[config.mk]
export PLATFORM = asap7
export DESIGN_NAME = uart_tx_word
export DESIGN_NICKNAME = d
export VERILOG_FILES = /design/src/rtl/uart_tx_word_pkg.sv /design/src/rtl/uart_tx_word_fifo.sv /design/src/rtl/uart_tx_word.sv
export SDC_FILE = /design/constraint.sdc
export NUM_CORES = 1
export LEC_CHECK = 0
export BUFFER_PORTS_ARGS = -buffer_cell BUFx4_ASAP7_75t_R
export CORE_MARGIN = 1.2
export CORE_UTILIZATION = 60
export CORNER = TC
export DETAILED_ROUTE_END_ITERATION = 16
export HOLD_SLACK_MARGIN = 15.0
export PLACE_DENSITY = 0.83
export SLEW_MARGIN = 15
export SYNTH_ARGS = -nofsm -noshare
export SYNTH_HDL_FRONTEND = slang
export SYNTH_SLANG_ARGS = --single-unit
[constraint.sdc]
# times in ps, capacitances in fF
create_clock -name clk -period 600 [get_ports clk]
set_input_delay 60 -clock clk [delete_from_list [all_inputs] [get_ports clk]]
set_output_delay 60 -clock clk [all_outputs]
set_load 2 [all_outputs]
[src/rtl/uart_tx_word_pkg.sv]
// Shared types and constants for the word-oriented UART transmit path.
//   tx_state_e     : serialiser states
//   BYTES_PER_WORD : bytes per 32-bit word on the line
//   DATA_BITS      : data bits per 8N1 frame
//   bit_clks()     : full bit period from the half-bit clock count
package uart_pkg;

  typedef enum logic [1:0] {TX_IDLE, TX_START, TX_DATA, TX_STOP} tx_state_e;

  localparam int BYTES_PER_WORD = 4;
  localparam int DATA_BITS      = 8;

  function automatic int bit_clks(input int half);
    return 2 * half;
  endfunction

endpackage

[src/rtl/uart_tx_word_fifo.sv]
// word_fifo: synchronous FIFO with registered pointers and an occupancy count.
//   clk, rstn      : clock, synchronous active-low reset
//   push, wdata    : write request and data (ignored while full)
//   pop, rdata     : read request; rdata shows the head entry combinationally
//   full, empty    : status from the occupancy at the start of the cycle
// Push and pop in the same cycle are both honoured. Because full is taken
// from the registered count, a pop never frees a slot for a same-cycle push.
module word_fifo #(
  parameter int WIDTH = 32,
  parameter int DEPTH = 4
) (
  input  logic             clk,
  input  logic             rstn,
  input  logic             push,
  input  logic [WIDTH-1:0] wdata,
  input  logic             pop,
  output logic [WIDTH-1:0] rdata,
  output logic             full,
  output logic             empty
);
  localparam int AW = $clog2(DEPTH);

  logic [WIDTH-1:0] mem_q [DEPTH];
  logic [AW-1:0]    wr_ptr_q, wr_ptr_d;
  logic [AW-1:0]    rd_ptr_q, rd_ptr_d;
  logic [AW:0]      count_q, count_d;
  logic             do_push, do_pop;

  assign full    = (count_q == (AW+1)'(DEPTH));
  assign empty   = (count_q == '0);
  assign do_push = push && !full;
  assign do_pop  = pop && !empty;
  assign rdata   = mem_q[rd_ptr_q];

  // DEPTH is a power of two, so pointers wrap by natural overflow.
  always_comb begin
    wr_ptr_d = wr_ptr_q;
    rd_ptr_d = rd_ptr_q;
    count_d  = count_q;
    if (do_push) wr_ptr_d = wr_ptr_q + 1'b1;
    if (do_pop)  rd_ptr_d = rd_ptr_q + 1'b1;
    if (do_push && !do_pop)      count_d = count_q + 1'b1;
    else if (do_pop && !do_push) count_d = count_q - 1'b1;
  end

  always_ff @(posedge clk) begin
    if (!rstn) begin
      wr_ptr_q <= '0;
      rd_ptr_q <= '0;
      count_q  <= '0;
    end else begin
      wr_ptr_q <= wr_ptr_d;
      rd_ptr_q <= rd_ptr_d;
      count_q  <= count_d;
    end
  end

  // Storage needs no reset; entries are only read after being written.
  always_ff @(posedge clk) begin
    if (do_push) mem_q[wr_ptr_q] <= wdata;
  end

endmodule

[src/rtl/uart_tx_word.sv]
// uart_tx_word: buffers 32-bit words and sends each as four 8N1 frames,
// byte 0 (wdata[7:0]) first, every byte LSB first.
//   clk, rstn          : clock, synchronous active-low reset
//   wdata, wdata_valid : word to send; accepted when wdata_ready is high
//   wdata_ready        : FIFO not full
//   txd                : registered serial line, idle high
//   busy               : frame in flight or words still queued
module uart_tx_word #(
  parameter int CLK_PER_HALF_BIT = 434,
  parameter int FIFO_DEPTH       = 4
) (
  input  logic        clk,
  input  logic        rstn,
  input  logic [31:0] wdata,
  input  logic        wdata_valid,
  output logic        wdata_ready,
  output logic        txd,
  output logic        busy
);
  import uart_pkg::*;

  localparam int BIT_CLKS = bit_clks(CLK_PER_HALF_BIT);
  localparam int CW       = $clog2(BIT_CLKS);

  tx_state_e   state_q, state_d;
  logic [CW-1:0] bit_cnt_q, bit_cnt_d;
  logic [2:0]  bit_idx_q, bit_idx_d;
  logic [1:0]  byte_idx_q, byte_idx_d;
  logic [31:0] shreg_q, shreg_d;
  logic        txd_q, txd_d;
  logic        pop, bit_end;
  logic [31:0] fifo_rdata;
  logic        fifo_full, fifo_empty;

  word_fifo #(.WIDTH(32), .DEPTH(FIFO_DEPTH)) u_fifo (
    .clk   (clk),
    .rstn  (rstn),
    .push  (wdata_valid),
    .wdata (wdata),
    .pop   (pop),
    .rdata (fifo_rdata),
    .full  (fifo_full),
    .empty (fifo_empty)
  );

  assign wdata_ready = !fifo_full;
  assign busy        = (state_q != TX_IDLE) || !fifo_empty;
  assign txd         = txd_q;
  assign bit_end     = (bit_cnt_q == CW'(BIT_CLKS - 1));

  always_comb begin
    state_d    = state_q;
    bit_cnt_d  = bit_cnt_q;
    bit_idx_d  = bit_idx_q;
    byte_idx_d = byte_idx_q;
    shreg_d    = shreg_q;
    pop        = 1'b0;
    unique case (state_q)
      TX_IDLE: begin
        bit_cnt_d = '0;
        if (!fifo_empty) begin
          pop        = 1'b1;
          shreg_d    = fifo_rdata;
          byte_idx_d = '0;
          state_d    = TX_START;
        end
      end
      TX_START: begin
        bit_cnt_d = bit_cnt_q + 1'b1;
        if (bit_end) begin
          bit_cnt_d = '0;
          bit_idx_d = '0;
          state_d   = TX_DATA;
        end
      end
      TX_DATA: begin
        bit_cnt_d = bit_cnt_q + 1'b1;
        if (bit_end) begin
          bit_cnt_d = '0;
          shreg_d   = shreg_q >> 1;
          if (bit_idx_q == 3'(DATA_BITS - 1)) state_d = TX_STOP;
          else                                bit_idx_d = bit_idx_q + 1'b1;
        end
      end
      TX_STOP: begin
        bit_cnt_d = bit_cnt_q + 1'b1;
        if (bit_end) begin
          bit_cnt_d = '0;
          if (byte_idx_q == 2'(BYTES_PER_WORD - 1)) begin
            state_d = TX_IDLE;
          end else begin
            byte_idx_d = byte_idx_q + 1'b1;
            state_d    = TX_START;
          end
        end
      end
      default: state_d = TX_IDLE;
    endcase
  end

  // txd is decoded from the current state and registered, so the line trails
  // the FSM by one clock; every level still lasts exactly BIT_CLKS clocks.
  always_comb begin
    unique case (state_q)
      TX_START: txd_d = 1'b0;
      TX_DATA:  txd_d = shreg_q[0];
      default:  txd_d = 1'b1;
    endcase
  end

  always_ff @(posedge clk) begin
    if (!rstn) begin
      state_q    <= TX_IDLE;
      bit_cnt_q  <= '0;
      bit_idx_q  <= '0;
      byte_idx_q <= '0;
      shreg_q    <= '0;
      txd_q      <= 1'b1;
    end else begin
      state_q    <= state_d;
      bit_cnt_q  <= bit_cnt_d;
      bit_idx_q  <= bit_idx_d;
      byte_idx_q <= byte_idx_d;
      shreg_q    <= shreg_d;
      txd_q      <= txd_d;
    end
  end

endmodule

[asap7_excerpts/config.mk]
# From asap7/config.mk (excerpt)
# The design's config.mk overrides what is set with ?=.
export DONT_USE_CELLS          = *x1p*_ASAP7* *xp*_ASAP7*
export DONT_USE_CELLS          += SDF* ICG*
export IO_PLACER_H             ?= M4
export IO_PLACER_V             ?= M5
export PLACE_DENSITY ?= 0.60
export MIN_ROUTING_LAYER       ?= M2
export MIN_CLK_ROUTING_LAYER   ?= M4
export MAX_ROUTING_LAYER       ?= M7
[asap7_excerpts/tech.lef]
# From asap7/lef/asap7_tech_1x_201209.lef (excerpt)
LAYER M2
  TYPE ROUTING ;
  DIRECTION HORIZONTAL ;
  WIDTH 0.018 ;
  PITCH 0.045 0.036 ;
END M2
LAYER M3
  TYPE ROUTING ;
  DIRECTION VERTICAL ;
  PITCH 0.036 ;
  WIDTH 0.018 ;
END M3
LAYER M4
  TYPE ROUTING ;
  DIRECTION HORIZONTAL ;
  PITCH 0.048 ;
  WIDTH 0.024 ;
END M4
LAYER M5
  TYPE ROUTING ;
  DIRECTION VERTICAL ;
  PITCH 0.048 ;
  WIDTH 0.024 ;
END M5
LAYER M6
  TYPE ROUTING ;
  DIRECTION HORIZONTAL ;
  PITCH 0.064 ;
  WIDTH 0.032 ;
END M6
LAYER M7
  TYPE ROUTING ;
  DIRECTION VERTICAL ;
  PITCH 0.064 ;
  WIDTH 0.032 ;
  TYPE ROUTING ;
  DIRECTION VERTICAL ;
END M7
# From asap7/lef/asap7sc7p5t_28_R_1x_220121a.lef (excerpt)
SITE asap7sc7p5t
  CLASS CORE ;
  SIZE 0.054 BY 0.270 ;
END asap7sc7p5t
[asap7_excerpts/setRC.tcl]
# From asap7/setRC.tcl (excerpt)
# kohm/um and fF/um, for estimates until the routed wires are extracted.
set_layer_rc -layer M2 -resistance 4.62311E-02 -capacitance 1.84542E-01
set_layer_rc -layer M3 -resistance 3.63251E-02 -capacitance 1.53955E-01
set_layer_rc -layer M4 -resistance 2.03083E-02 -capacitance 1.89434E-01
set_layer_rc -layer M5 -resistance 1.93005E-02 -capacitance 1.71593E-01
set_layer_rc -layer M6 -resistance 1.18619E-02 -capacitance 1.76146E-01
set_layer_rc -layer M7 -resistance 1.25311E-02 -capacitance 1.47030E-01
set_wire_rc -signal -resistance 3.23151E-02 -capacitance 1.73323E-01
set_wire_rc -clock -resistance 5.13971E-02 -capacitance 1.44549E-01
[asap7_excerpts/cells.lib]
/* Excerpt of the cell library that the flow read, with its values unchanged. Cells: for some kinds
   of gate, the type with the most instances after synthesis (run 1). Some cells of the worst setup
   path after layout (run 1) are included. Some of that path's arcs have their delay table, with
   only the index points near the path's slews and loads. All files have the units and conditions of
   the first. Everything else is left out. */
/* asap7/lib/NLDM/asap7sc7p5t_AO_RVT_TT_nldm_211120.lib.gz */
library (asap7sc7p5t_AO_RVT_TT_nldm_211120) {
  delay_model : table_lookup;
  capacitive_load_unit (1,ff);
  leakage_power_unit : "1pW";
  time_unit : "1ps";
  voltage_unit : "1V";
  input_threshold_pct_fall : 50;
  input_threshold_pct_rise : 50;
  nom_temperature : 25;
  nom_voltage : 0.7;
  output_threshold_pct_fall : 50;
  output_threshold_pct_rise : 50;
  slew_lower_threshold_pct_fall : 10;
  slew_lower_threshold_pct_rise : 10;
  slew_upper_threshold_pct_fall : 90;
  slew_upper_threshold_pct_rise : 90;
  operating_conditions (PVT_0P7V_25C) {
    process : 1;
    temperature : 25;
    voltage : 0.7;
  }
  cell (AO21x1_ASAP7_75t_R) {
    area : 0.08748;
    leakage_power () {
      value : 121.333;
    }
    pin (Y) {
      direction : output;
      function : "(A1 * A2) + (B)";
    }
    pin (A1) {
      direction : input;
      capacitance : 0.556025;
      rise_capacitance : 0.556025;
      fall_capacitance : 0.547479;
    }
    pin (A2) {
      direction : input;
      capacitance : 0.57002;
      rise_capacitance : 0.57002;
      fall_capacitance : 0.56961;
    }
    pin (B) {
      direction : input;
      capacitance : 0.570737;
      rise_capacitance : 0.56451;
      fall_capacitance : 0.570737;
    }
  }
}
/* asap7/lib/NLDM/asap7sc7p5t_INVBUF_RVT_TT_nldm_220122.lib.gz */
library (asap7sc7p5t_INVBUF_RVT_TT_nldm_211120) {
  lu_table_template (delay_template_7x7_x1) {
    variable_1 : input_net_transition;
    variable_2 : total_output_net_capacitance;
  }
  cell (BUFx3_ASAP7_75t_R) {
    area : 0.08748;
    pin (Y) {
      direction : output;
      function : "A";
      timing () {
        related_pin : "A";
        timing_sense : positive_unate;
        timing_type : combinational;
        cell_fall (delay_template_7x7_x1) {
          index_1 ("20, 40, 80");
          index_2 ("46.08, 92.16");
          values ( \
            "72.2073, 122.171", \
            "78.6843, 128.637", \
            "88.0221, 137.98" \
          );
        }
      }
    }
    pin (A) {
      direction : input;
      capacitance : 0.62959;
      rise_capacitance : 0.62959;
      fall_capacitance : 0.629566;
    }
  }
  cell (INVx1_ASAP7_75t_R) {
    area : 0.04374;
    leakage_power () {
      value : 51.1588;
    }
    pin (Y) {
      direction : output;
      function : "!A";
      timing () {
        related_pin : "A";
        timing_sense : negative_unate;
        timing_type : combinational;
        cell_fall (delay_template_7x7_x1) {
          index_1 ("20, 40, 80");
          index_2 ("2.88, 5.76");
          values ( \
            "18.4017, 27.697", \
            "24.5832, 35.049", \
            "33.1966, 47.1425" \
          );
        }
      }
    }
    pin (A) {
      direction : input;
      capacitance : 0.619928;
      rise_capacitance : 0.619928;
      fall_capacitance : 0.619647;
    }
  }
}
/* asap7/lib/NLDM/asap7sc7p5t_OA_RVT_TT_nldm_211120.lib.gz */
library (asap7sc7p5t_OA_RVT_TT_nldm_211120) {
  lu_table_template (delay_template_7x7_x1) {
    variable_1 : input_net_transition;
    variable_2 : total_output_net_capacitance;
  }
  cell (OAI21x1_ASAP7_75t_R) {
    area : 0.11664;
    pin (Y) {
      direction : output;
      function : "(!A1 * !A2) + (!B)";
      timing () {
        related_pin : "A1";
        timing_sense : negative_unate;
        timing_type : combinational;
        cell_fall (delay_template_7x7_x1) {
          index_1 ("40, 80, 160");
          index_2 ("0.72, 1.44");
          values ( \
            "12.9795, 16.0822", \
            "16.2554, 20.3794", \
            "20.0422, 25.7636" \
          );
        }
      }
    }
    pin (A1) {
      direction : input;
      capacitance : 1.1124;
      rise_capacitance : 1.1124;
      fall_capacitance : 1.09705;
    }
    pin (A2) {
      direction : input;
      capacitance : 0.952497;
      rise_capacitance : 0.952497;
      fall_capacitance : 0.952422;
    }
    pin (B) {
      direction : input;
      capacitance : 1.25069;
      rise_capacitance : 1.24855;
      fall_capacitance : 1.25069;
    }
  }
}
/* asap7/lib/NLDM/asap7sc7p5t_SEQ_RVT_TT_nldm_220123.lib */
library (asap7sc7p5t_SEQ_RVT_TT_nldm_220123) {
  cell (DFFHQNx1_ASAP7_75t_R) {
    area : 0.2916;
    leakage_power () {
      value : 229.737;
    }
    pin (QN) {
      direction : output;
      function : "IQN";
    }
    pin (CLK) {
      direction : input;
      capacitance : 0.474736;
      rise_capacitance : 0.474467;
      fall_capacitance : 0.474736;
    }
    pin (D) {
      direction : input;
      capacitance : 0.558822;
      rise_capacitance : 0.558822;
      fall_capacitance : 0.555706;
    }
    ff (IQN,IQNN) {
      clocked_on : "CLK";
      next_state : "!D";
    }
  }
}
/* asap7/lib/NLDM/asap7sc7p5t_SIMPLE_RVT_TT_nldm_211120.lib.gz */
library (asap7sc7p5t_SIMPLE_RVT_TT_nldm_211120) {
  lu_table_template (delay_template_7x7_x1) {
    variable_1 : input_net_transition;
    variable_2 : total_output_net_capacitance;
  }
  cell (NAND2x2_ASAP7_75t_R) {
    area : 0.1458;
    pin (Y) {
      direction : output;
      function : "(!A) + (!B)";
      timing () {
        related_pin : "A";
        timing_sense : negative_unate;
        timing_type : combinational;
        cell_rise (delay_template_7x7_x1) {
          index_1 ("40, 80, 160");
          index_2 ("11.52, 23.04, 46.08");
          values ( \
            "43.7188, 66.3631, 112.205", \
            "58.3173, 81.7271, 126.992", \
            "80.5302, 110.895, 157.637" \
          );
        }
      }
    }
    pin (A) {
      direction : input;
      capacitance : 1.92205;
      rise_capacitance : 1.92205;
      fall_capacitance : 1.84754;
    }
    pin (B) {
      direction : input;
      capacitance : 2.03952;
      rise_capacitance : 2.03814;
      fall_capacitance : 2.03952;
    }
  }
  cell (NOR2x1_ASAP7_75t_R) {
    area : 0.08748;
    leakage_power () {
      value : 82.0628;
    }
    pin (Y) {
      direction : output;
      function : "(!A * !B)";
    }
    pin (A) {
      direction : input;
      capacitance : 1.00136;
      rise_capacitance : 0.963743;
      fall_capacitance : 1.00136;
    }
    pin (B) {
      direction : input;
      capacitance : 1.01718;
      rise_capacitance : 1.01718;
      fall_capacitance : 1.01471;
    }
  }
}
---- Word-level counts from Yosys, hierarchy flattened ----
Memories as Yosys holds them, arrays and structs flattened. A register that Yosys moved wholly into a read port is not among the register bits.
Index checks and enable logic that the tools add are counted.
storage, ports and cells
  bits in registers ....................... 57
  RAM bits ................................ 128
  bits of input ports ..................... 35
  output and inout bits ................... 3
  logic and storage cells ................. 81
  memories ................................ 1
memories
  name          words  bits a word  read ports  clocked after Yosys merged registers in  write ports  line                     text
  u_fifo.mem_q  4      32           1           1                                        1            uart_tx_word_fifo.sv:23  logic [WIDTH-1:0] mem_q [DEPTH];
operators by class
  add/subtract/negate cells ............... 7
  equal/unequal tests ..................... 14
  mux-type cells .......................... 29
  reductions and logical operators ........ 21
operators by type and width
  kind                     count
  $mux W32                 2
  $pmux W32 S2             1
  $mux W2                  10
  $pmux W10 S2             1
  $mux W3                  5
  $ne A2 B2 Y1 const B     7
  $add A10 B1 Y10 const B  1
  $eq A10 B10 Y1 const B   1
  $mux W10                 1
  $reduce_bool A2 Y1       5
  $pmux W2 S4              1
  $reduce_and A4 Y1        2
  $add A2 B1 Y2 const B    3
  $add A3 B1 Y3 const B    2
  $eq A2 B2 Y1 const B     3
  $eq A3 B3 Y1 const B     2
  $pmux W3 S2              1
  $mux W1                  5
  $reduce_and A5 Y1        1
  $logic_and A1 B1 Y1      4
  $logic_not A1 Y1         4
  $pmux W2 S2              1
  $logic_not A3 Y1         1
  $reduce_and A3 Y1        1
  other kinds (6)          6

---- Depth between registers and ports, before layout ----
Gate-level depths: netlist (run 1).
  word-level depth ........................ 7
  gate-level depth with buffers ........... 8
  depth with buffers taken out ............ 5

---- Hierarchy ----
A second synthesis (run 1) with hierarchy kept.
unflattened totals
  cells, all modules ...................... 1,031
  area total of the unflattened synthesis .. 130.170 µm²
modules (own cells, without submodules)
  module        instances  cells each  area an instance (µm²)  seq. area each (µm²)
  word_fifo     1          750         93.414                  39.949
  uart_tx_word  1          281         36.756                  14.580

---- Least setup slack after synthesis (run 1) ----
Ideal clock, no wire load.
  path type ............................... flip-flop to flip-flop
  from .................................... reg bit_cnt_q[6]
  to ...................................... reg shreg_q[25]
  setup time .............................. 18.0 ps
  arrival ................................. 291.1 ps
  required time ........................... 582.0 ps
  path slack .............................. 290.8 ps
  stages on the path, launching flop included .. 9
  buffers on the path ..................... 3
  period minus slack after synthesis ...... 309.2 ps
  cells stage by stage .................... DFFHQNx1 -> BUFx6f -> OR4x1 -> OR4x1 -> BUFx6f -> OAI21x1 -> BUFx6f -> OA211x2 -> OA21x2
on the way
  longest elaborated chain between the ends .. 3
RTL lines
  item                                line                 text
  start: declaration                  uart_tx_word.sv:26   logic [CW-1:0] bit_cnt_q, bit_cnt_d;
  start signal: assignment            uart_tx_word.sv:121  bit_cnt_q <= bit_cnt_d;
  $eq A10 B10 Y1                      uart_tx_word.sv:49   assign bit_end = (bit_cnt_q == CW'(BIT_CLKS - 1));
  $ne A2 B2 Y1 (no source line)       -
  $reduce_and A3 Y1 (no source line)  -
  end signal: assignment              uart_tx_word.sv:124  shreg_q <= shreg_d;
  end: declaration                    uart_tx_word.sv:29   logic [31:0] shreg_q, shreg_d;
Every way passes these cells.
A chain may end at the register's enable or synchronous reset.

---- Worst setup path in the final report (run 1) ----
  from .................................... reg state_q[1]
  to ...................................... reg shreg_q[9]
on the way
  longest elaborated chain between the ends .. 3
  elaborated cells on any way between the ends .. 7
  those cells by class .................... 3 x eq/ne; 1 x mux; 3 x reduce/logical
RTL lines
  item                                                                 line                 text
  start: declaration                                                   uart_tx_word.sv:25   tx_state_e state_q, state_d;
  start signal: assignment                                             uart_tx_word.sv:120  state_q <= state_d;
  $eq A2 B2 Y1 or $logic_not A2 Y1 (tied branches)                     uart_tx_word.sv:58   unique case (state_q)
  $ne A2 B2 Y1 (no source line) or $reduce_bool A2 Y1 (tied branches)  -
  $reduce_and A3 Y1 (no source line)                                   -
Parallel ways exist; a longest one is shown, timed or not.

---- Cells and area after synthesis (run 1), for the excerpt's cell types ----
cells by type
  cell type         count  area (µm²)
  DFFHQNx1          187    54.529
  NOR2x1            166    14.522
  AO21x1            133    11.635
  INVx1             110    4.811
  OAI21x1           6      0.700
  BUFx3             2      0.175
  NAND2x2           1      0.146
  other types (15)  377    36.712
  all cells         982    123.230

---- Slew, load and delay along the final worst setup path (run 1) ----
Extracted parasitics: loads include the wires, and delays are computed at the effective capacitance, not at the whole load.
start of the path
  path type ............................... flip-flop to flip-flop
  launch clock arrival .................... 84.5 ps
arcs
  cell type  arc      edge in and out  input wire delay (ps)  slew at the input (ps)  fanout  output load (fF)  arc delay (ps)  arrival at the output (ps)
  DFFHQNx1   CLK->QN  rise->rise       0.0                    18.0                    7       6.06              78.4            163.0
  INVx1      A->Y     rise->fall       0.3                    64.8                    5       5.16              39.6            202.9
  NAND2x2    A->Y     fall->rise       0.6                    50.2                    34      24.28             69.0            272.5
  OAI21x1    A1->Y    rise->fall       0.6                    124.9                   1       0.76              18.6            291.7
  BUFx3      A->Y     fall->fall       0.1                    23.7                    63      50.95             66.4            358.2
  OA211x2    B->Y     fall->fall       19.6                   146.9                   1       0.65              76.9            454.7
  OA21x2     A2->Y    fall->fall       0.1                    17.1                    1       0.69              25.5            480.2
at the end point
  arrival ................................. 480.3 ps
  required time ........................... 677.7 ps
  path slack .............................. 197.4 ps

==> metrics.md, run 1 <==
| Metric | Value |
|---|---|
| Synth top area share | 0.4425 |
| Layout area overhead | 8.129% |
| Largest net degree at the start of global routing | 65 |
| CTS buffer count | 17 |
| Max-Cap Viols | 0 |
| Combinational family with the most area after synthesis | simple AND/OR/NAND/NOR gates |
| H-tree Lvls | 4 |
| Setup CP Type | reg2reg |
| Worst-Margin Slew | 224.0 ps |
| Setup ws final | 197.4 ps |
| CORE AREA | 200.2 um2 |
| Area of the die | 279.9 um2 |
| Xor/xnor share of the synthesized area | 0.009110 |
| CTS Root Cell | BUFx4 |
| Drt wl/cell | 1.681 um |
| Worst setup path start | state_q[1]$_SDFFE_PN0P_ |
| Vias in the first global route | 7161 |
| Yosys cell types | 22 |
| Pre-CTS setup slack | 212.0 ps |
| Placer Congestion | 0.5262 |
| Final Hold Fails | 0 |
| Mapped Nets | 1017 |
| Largest stage delay, worst path | 78 ps |
| GRT overflow | 0 |
| Synth Warn # | 1 |
| Critical Path AT | 480 ps |
| Worst hold path type | in2reg |
| Share of post-route cells with drive strength above 1 | 0.2671 |
| Row count | 52 |
| Avg Inst Size Synth | 0.1255 um2 |
| CTS Buffer Depth | 2 |
| Status | complete, no violations |
| Slowest cell on crit path | DFFHQNx1 |
| Startpoint Class | register |
| Post-synthesis simple-gate area fraction | 0.2327 |
| Critical R2R Launch | state_q[1]$_SDFFE_PN0P_ |
| TritonCTS clock tree | built |
| Skew final | 8.791 ps |
| Port Buffers | 37 |
| Detailed Place HPWL | 1.143 mm |
| Dominant cells by area after synthesis | DFFHQNx1 (44%), NOR2x1 (12%), AO21x1 (9.4%) |
| Pwr/cell area | 11090 nW/um2 |
| Tmin final | 402.6 ps |
| Starting Density | 0.6157 |
| Min-delay src | wdata[21] |
| Hold WS | 19.29 ps |
| Post-route DRC violation count | 0 |
| Sink Count | 187 |
| Sw power | 449.8 uW |
| Adder-cell share of the synthesized area | 0 |
| Period Utilization, post-route | 0.6711 |
| First-pass GRT wire length | 3.170 mm |
| Internal Power | 1027 uW |
| Area leader, netlist | DFFHQNx1 |
| Non-Filler Instances | 1126 |
| Slew margin rel. | 0.2999 |
| All-Layer GR Usage | 0.08443 |
| Layout Nets | 1046 |
| Slew Viols, Final | 0 |
| Flop pwr share | 0.464 |
| Most common cell after layout, fill and taps aside | DFFHQNx1 |
| Total routed wirelength | 1.893 mm |
| Final setup vio count | 0 |
| TNS Setup | 0 ps |
| Peak VDD IR | 3.638 mV |
| Worst EP required | 678 ps |
| Logic pwr share | 0.331 |
| Crit-path max FO | 63 |
| Die Width | 16.73 um |
| Crit. End Element | register |
| Leak | 0.1123 uW |
| RSZ-0062 raised after global routing | false |
| Placed Cells incl. Taps | 1062 |
| Violation count after the first detailed-route iteration | 241 |
| Die Ht | 16.73 um |
| Fmax | 2484 MHz |
| Clk pin slew, worst setup/hold paths | 18 ps |
| N_diodes | 0 |
| Vias/cell | 6.853 |
| Compound-cell area share of the yosys netlist | 0.2299 |
| Most frequent cells in the layout | DFFHQNx1 (186), NOR2x1 (166), AO21x1 (133), INVx1 (110), OA211x2 (97) |
| Worst skew pair latency | 88 ps |
| # Post-CTS Setup Buffers | 0 |
| Cell Chain, Critical Path | INVx1 -> NAND2x2 -> OAI21x1 -> BUFx3 -> OA211x2 -> OA21x2 |
| Drt pass-1 iters | 4 |
| DRT antenna net count | 0 |
| Via count | 7717 |
| Seq/Total Area, Yosys | 0.4425 |
| I/O Pins | 38 |
| FF+latch count, synth | 187 |
| Area of the mapped netlist | 123.2 um2 |
| Switching portion of total power | 0.3045 |
| Cells after Synth | 982 |
| Clk pwr share | 0.204 |
-- cell type report --
class | instances | area (um2)
Inverter | 110 | 4.811
Clock inverter | 9 | 1.137
Fill cell | 1061 | 66.91
Clock buffer | 21 | 4.330
Multi-Input combinational cell | 614 | 58.13
Sequential cell | 187 | 54.56
Tap cell | 104 | 3.033
Timing Repair Buffer | 81 | 7.246
-- final timing paths --
check	slack [ps]	depth (start not counted)	end
max	197	6	shreg_q[9]$_SDFFE_PN0P_
min	19	3	u_fifo.mem_q[1][21]$_DFFE_PP_
max reg2reg	197	6	shreg_q[9]$_SDFFE_PN0P_
min reg2reg	65	1	byte_idx_q[1]$_SDFFE_PN0P_
-- cell usage after synthesis, drive strengths merged --
master,n
OA211,97
XOR2,4
OAI21,6
INV,110
OA21,39
AND4,1
NAND2,78
AOI21,6
AND2,13
DFFHQN,187
AND3,16
OR2,4
OR4,6
OR3,42
BUF,71
NOR2,166
XNOR2,3
AO21,133
-- metal layers --
metal / GRT usage / routed length [um]
M7: 0 / 0
M6: 0 / 0
M5: 0.02472 / 50
M4: 0.02065 / 143
M3: 0.1640 / 875
M2: 0.2034 / 822
-- flip-flops by register name (all words and copies together), names as in the netlist, named ones only --
signal,cells
bit_cnt_q,10
bit_idx_q,3
byte_idx_q,2
shreg_q,32
state_q,2
txd,1
u_fifo.count_q,3
u_fifo.mem_q,128
u_fifo.rd_ptr_q,2
u_fifo.wr_ptr_q,2
-- critical path: cells and delay by family, from the launching register on --
family | cells | cell delay (ps)
AO/OA/AOI/OAI | 3 | 121
buffers and inverters | 2 | 106
flip-flops | 1 | 78
AND/OR/NAND/NOR | 1 | 69
-- cells by family (layout without fill, tap and decap cells) --
logic type	after synthesis	in the layout
and+or+nand+nor	326	326
AOI/OAI and AO/OA	281	281
DFF	187	187
buffers and inverters	181	221
xor gates and xnor gates	7	7
-- stage by stage --
| stage | cell area (um2) | util | power, uW |
|---|---|---|---|
| finish | 133.2 | 0.6657 | 1477 |
| global placement | 125.3 | 0.6260 | 1178 |
| global route | 133.2 | 0.6657 | 1525 |
| detailed placement | 125.3 | 0.6260 | 1183 |
| floorplan | 123.2 | - | 1149 |
| CTS | 133.1 | 0.6650 | 1480 |
-- power groups by stage --
stage / sequential, uW / combinational [uW] / clock [uW]
2_1_floorplan: 680 / 469 / 0
3_3_place_gp: 699 / 479 / 0
3_5_place_dp: 699 / 484 / 0
4_1_cts: 687 / 490 / 303
5_1_grt: 694 / 517 / 314
6_report: 686 / 490 / 302
-- timing repair --
action,in CTS,in global routing
resized for setup,0,0
hold buffers,32,2
hold endpoints to repair,128,2
Note: power is estimated with default switching activity, not from simulation.
==> run 2, diff against run 1 <==
==> constraint.sdc (replaced) <==
# times in ps, capacitances in fF
create_clock -name clk -period 410 [get_ports clk]
set_input_delay 41 -clock clk [delete_from_list [all_inputs] [get_ports clk]]
set_output_delay 41 -clock clk [all_outputs]
set_load 2 [all_outputs]
==> metrics.md, run 2 (synthesis gave the netlist of run 1 again) <==
| Metric | Value |
|---|---|
| Status | complete, no violations |
| Post-CTS Resized | 0 (unchanged) |
| Share of post-route cells with drive strength above 1 | 0.2914 (+0.02427) |
| First-pass GRT wire length | 3.318 mm (+4.7%) |
| CTS Buffer Depth | 2 (unchanged) |
| DRT antenna net count | 0 (unchanged) |
| Period Utilization, post-route | 0.8506 (+0.1795) |
| Largest net degree at the start of global routing | 65 (unchanged) |
| R2R depth | 6 (unchanged) |
| All-Layer GR Usage | 0.08742 (+0.002992) |
| Layout Nets | 1079 (+3.2%) |
| Drt wl/cell | 1.688 um (+0.42%) |
| Switching portion of total power | 0.2993 (-0.005241) |
| Crit-path max FO | 63 (unchanged) |
| Detail Route M4 WL | 127 um (-11%) |
| FILL cells | 988 (-6.9%) |
| TNS Setup | 0 ps (unchanged) |
| Die Ht | 16.73 um (unchanged) |
| Hold path depth | 4 (+1) |
| Post-route DRC violation count | 0 (unchanged) |
| Wl on M2 | 821 um (-0.12%) |
| Flop pwr share | 0.453 (-0.011) |
| I/O Pins | 38 (unchanged) |
| Most frequent CP cell | OR4x1 |
| Final core utilization | 0.6824 (+0.01668) |
| Max reg flops | 128 (unchanged) |
| Tmin final | 348.7 ps (-53.91 ps) |
| Non-Filler Instances | 1161 (+3.1%) |
| Setup CP Type | reg2reg |
| CTS Root Cell | BUFx4 |
| Most frequent cells in the layout | DFFHQNx1 (186), NOR2x1 (166), AO21x1 (133), INVx1 (110), OA211x2 (97) |
| Max-Cap Viols | 0 (unchanged) |
| Slew Viols, Final | 0 (unchanged) |
| Cell Chain, Critical Path | OR4x1 -> OR4x1 -> OAI21x1 -> BUFx6f -> OA211x2 -> OA21x2 |
| Worst path bufs/invs | 1 (-1) |
| Final Hold Fails | 0 (unchanged) |
| Detailed Place HPWL | 1.141 mm (-0.17%) |
| Internal Power | 1539 uW (+50%) |
| Logic pwr share | 0.333 (+0.002) |
| Final setup vio count | 0 (unchanged) |
| Worst-Margin Slew | 222.7 ps (-1.332 ps) |
| Hold WS | 19.92 ps (+0.6276 ps) |
| CTS buffer count | 17 (unchanged) |
| Pwr/cell area | 16080 nW/um2 (+45%) |
| Placed Cells incl. Taps | 1064 (+0.19%) |
| TritonCTS clock tree | built |
| WP depth | 6 (unchanged) |
| Fmax | 2868 MHz (+15%) |
| Clk pwr share | 0.214 (+0.010) |
| Clk pin slew, worst setup/hold paths | 19 ps (about the same) |
| Vias in the first global route | 7425 (+3.7%) |
| Violation count after the first detailed-route iteration | 188 (-22%) |
| Biggest regs | u_fifo.mem_q: 128 flops, shreg_q: 32 flops, bit_cnt_q: 10 flops |
| Total power | 2197 uW (+49%) |
| CORE AREA | 200.2 um2 (unchanged) |
| Die Width | 16.73 um (unchanged) |
| Row count | 52 (unchanged) |
| Port Buffers | 37 (unchanged) |
| Slowest cell on crit path | DFFHQNx1 |
| Sw power | 657.4 uW (+46%) |
| N_diodes | 0 (unchanged) |
| Critical Path AT | 420 ps (-61 ps) |
| Slew margin rel. | 0.3041 (+0.004162) |
| Drt pass-1 iters | 3 (-1) |
| Sink Count | 187 (unchanged) |
| # Post-CTS Setup Buffers | 0 (unchanged) |
| Via count | 7878 (+2.1%) |
| Crit. End Element | register |
| GRT overflow | 0 (unchanged) |
| Area of the die | 279.9 um2 (unchanged) |
| CP delay by family, top | simple AND/OR/NAND/NOR gates |
| Worst EP required | 481 ps (-197 ps) |
| Peak VDD IR | 5.756 mV (+58%) |
| H-tree Lvls | 4 (unchanged) |
| Skew final | 6.129 ps (-2.662 ps) |
| Worst skew pair latency | 86 ps (-2 ps) |
| Vias/cell | 6.786 (-0.99%) |
| Worst hold path type | in2reg |
| Layout area overhead | 10.84% |
| Total routed wirelength | 1.960 mm (+3.5%) |
| Most common cell after layout, fill and taps aside | DFFHQNx1 |
| Biggest register | u_fifo.mem_q |
| M3 routed WL | 970 um (+11%) |
| Placer Congestion | 0.5102 (-3.0%) |
| Largest stage delay, worst path | 74 ps (-4 ps) |
| Startpoint Class | register |
| Leak | 0.1168 uW (+4.0%) |
| Starting Density | 0.6157 (unchanged) |
| RSZ-0062 raised after global routing | false |
==> run 2: cell types whose count changed in the layout (fill, tap and decap cells not counted), sizes merged <==
cell / before / now
BUF: 102 / 137
==> run 2: repair_timing <==
| item | in CTS | in global routing |
|---|---|---|
| endpoints found under the hold margin | 129 | 0 |
| endpoints found under the setup margin | 0 | 0 |
| hold buffers | 65 | 0 |
==> run 2: area by class of cell <==
class                   count  area (um2)  share of cell area
clock buffers              23       4.928             0.03608
clock inverters             9       1.035            0.007579
inverters                 110       4.811             0.03523
multi-input cells         614       58.13              0.4256
flip-flops and latches    187       54.56              0.3994
well taps                 104       3.033             0.02220
repair buffers            114       10.09             0.07387
==> run 2: tightest hold or removal path, delay by kind of cell <==
| family | cells | cell delay [ps] |
|---|---|---|
| AO/OA/AOI/OAI | 2 | 49 |
| buffers and inverters | 1 | 21 |
| AND/OR/NAND/NOR | 1 | 9 |
==> run 2: power by group through the flow <==
stage / Clock (uW) / Combinational (uW) / Sequential (uW)
6_report: 469 / 732 / 995
2_1_floorplan: 0 / 687 / 995
3_3_place_gp: 0 / 709 / 1010
5_1_grt: 487 / 773 / 1010
3_5_place_dp: 0 / 718 / 1010
4_1_cts: 471 / 732 / 997
==> run 2: metrics by stage <==
step                setup slack [ps]  area (um2)
floorplan                      100.8       123.2
global placement               68.85       125.9
detailed placement             64.41       125.9
CTS                            66.32       136.6
global route                   45.56       136.6
finish                         61.27       136.6
==> run 2: worst paths after layout <==
kind                                                  from                              end  slack [ps]
worst max-delay path               bit_cnt_q[6]$_SDFF_PP0_         shreg_q[15]$_SDFFE_PN0P_          61
worst min-delay path                           wdata_valid  u_fifo.wr_ptr_q[1]$_SDFFE_PN0P_          20
worst max register to register     bit_cnt_q[6]$_SDFF_PP0_         shreg_q[15]$_SDFFE_PN0P_          61
worst min register to register  byte_idx_q[1]$_SDFFE_PN0P_       byte_idx_q[1]$_SDFFE_PN0P_          65
==> run 2: metal layers <==
| metal | vias up | GRT usage | share of wire |
|---|---|---|---|
| M2 | 4200 | 0.2046 | 0.42 |
| M3 | 294 | 0.1805 | 0.49 |
| M7 | - | 0 | 0 |
| M4 | 34 | 0.01996 | 0.065 |
| M1 | 3350 | - | - |
| M5 | 0 | 0.01926 | 0.020 |
| M6 | 0 | 0 | 0 |
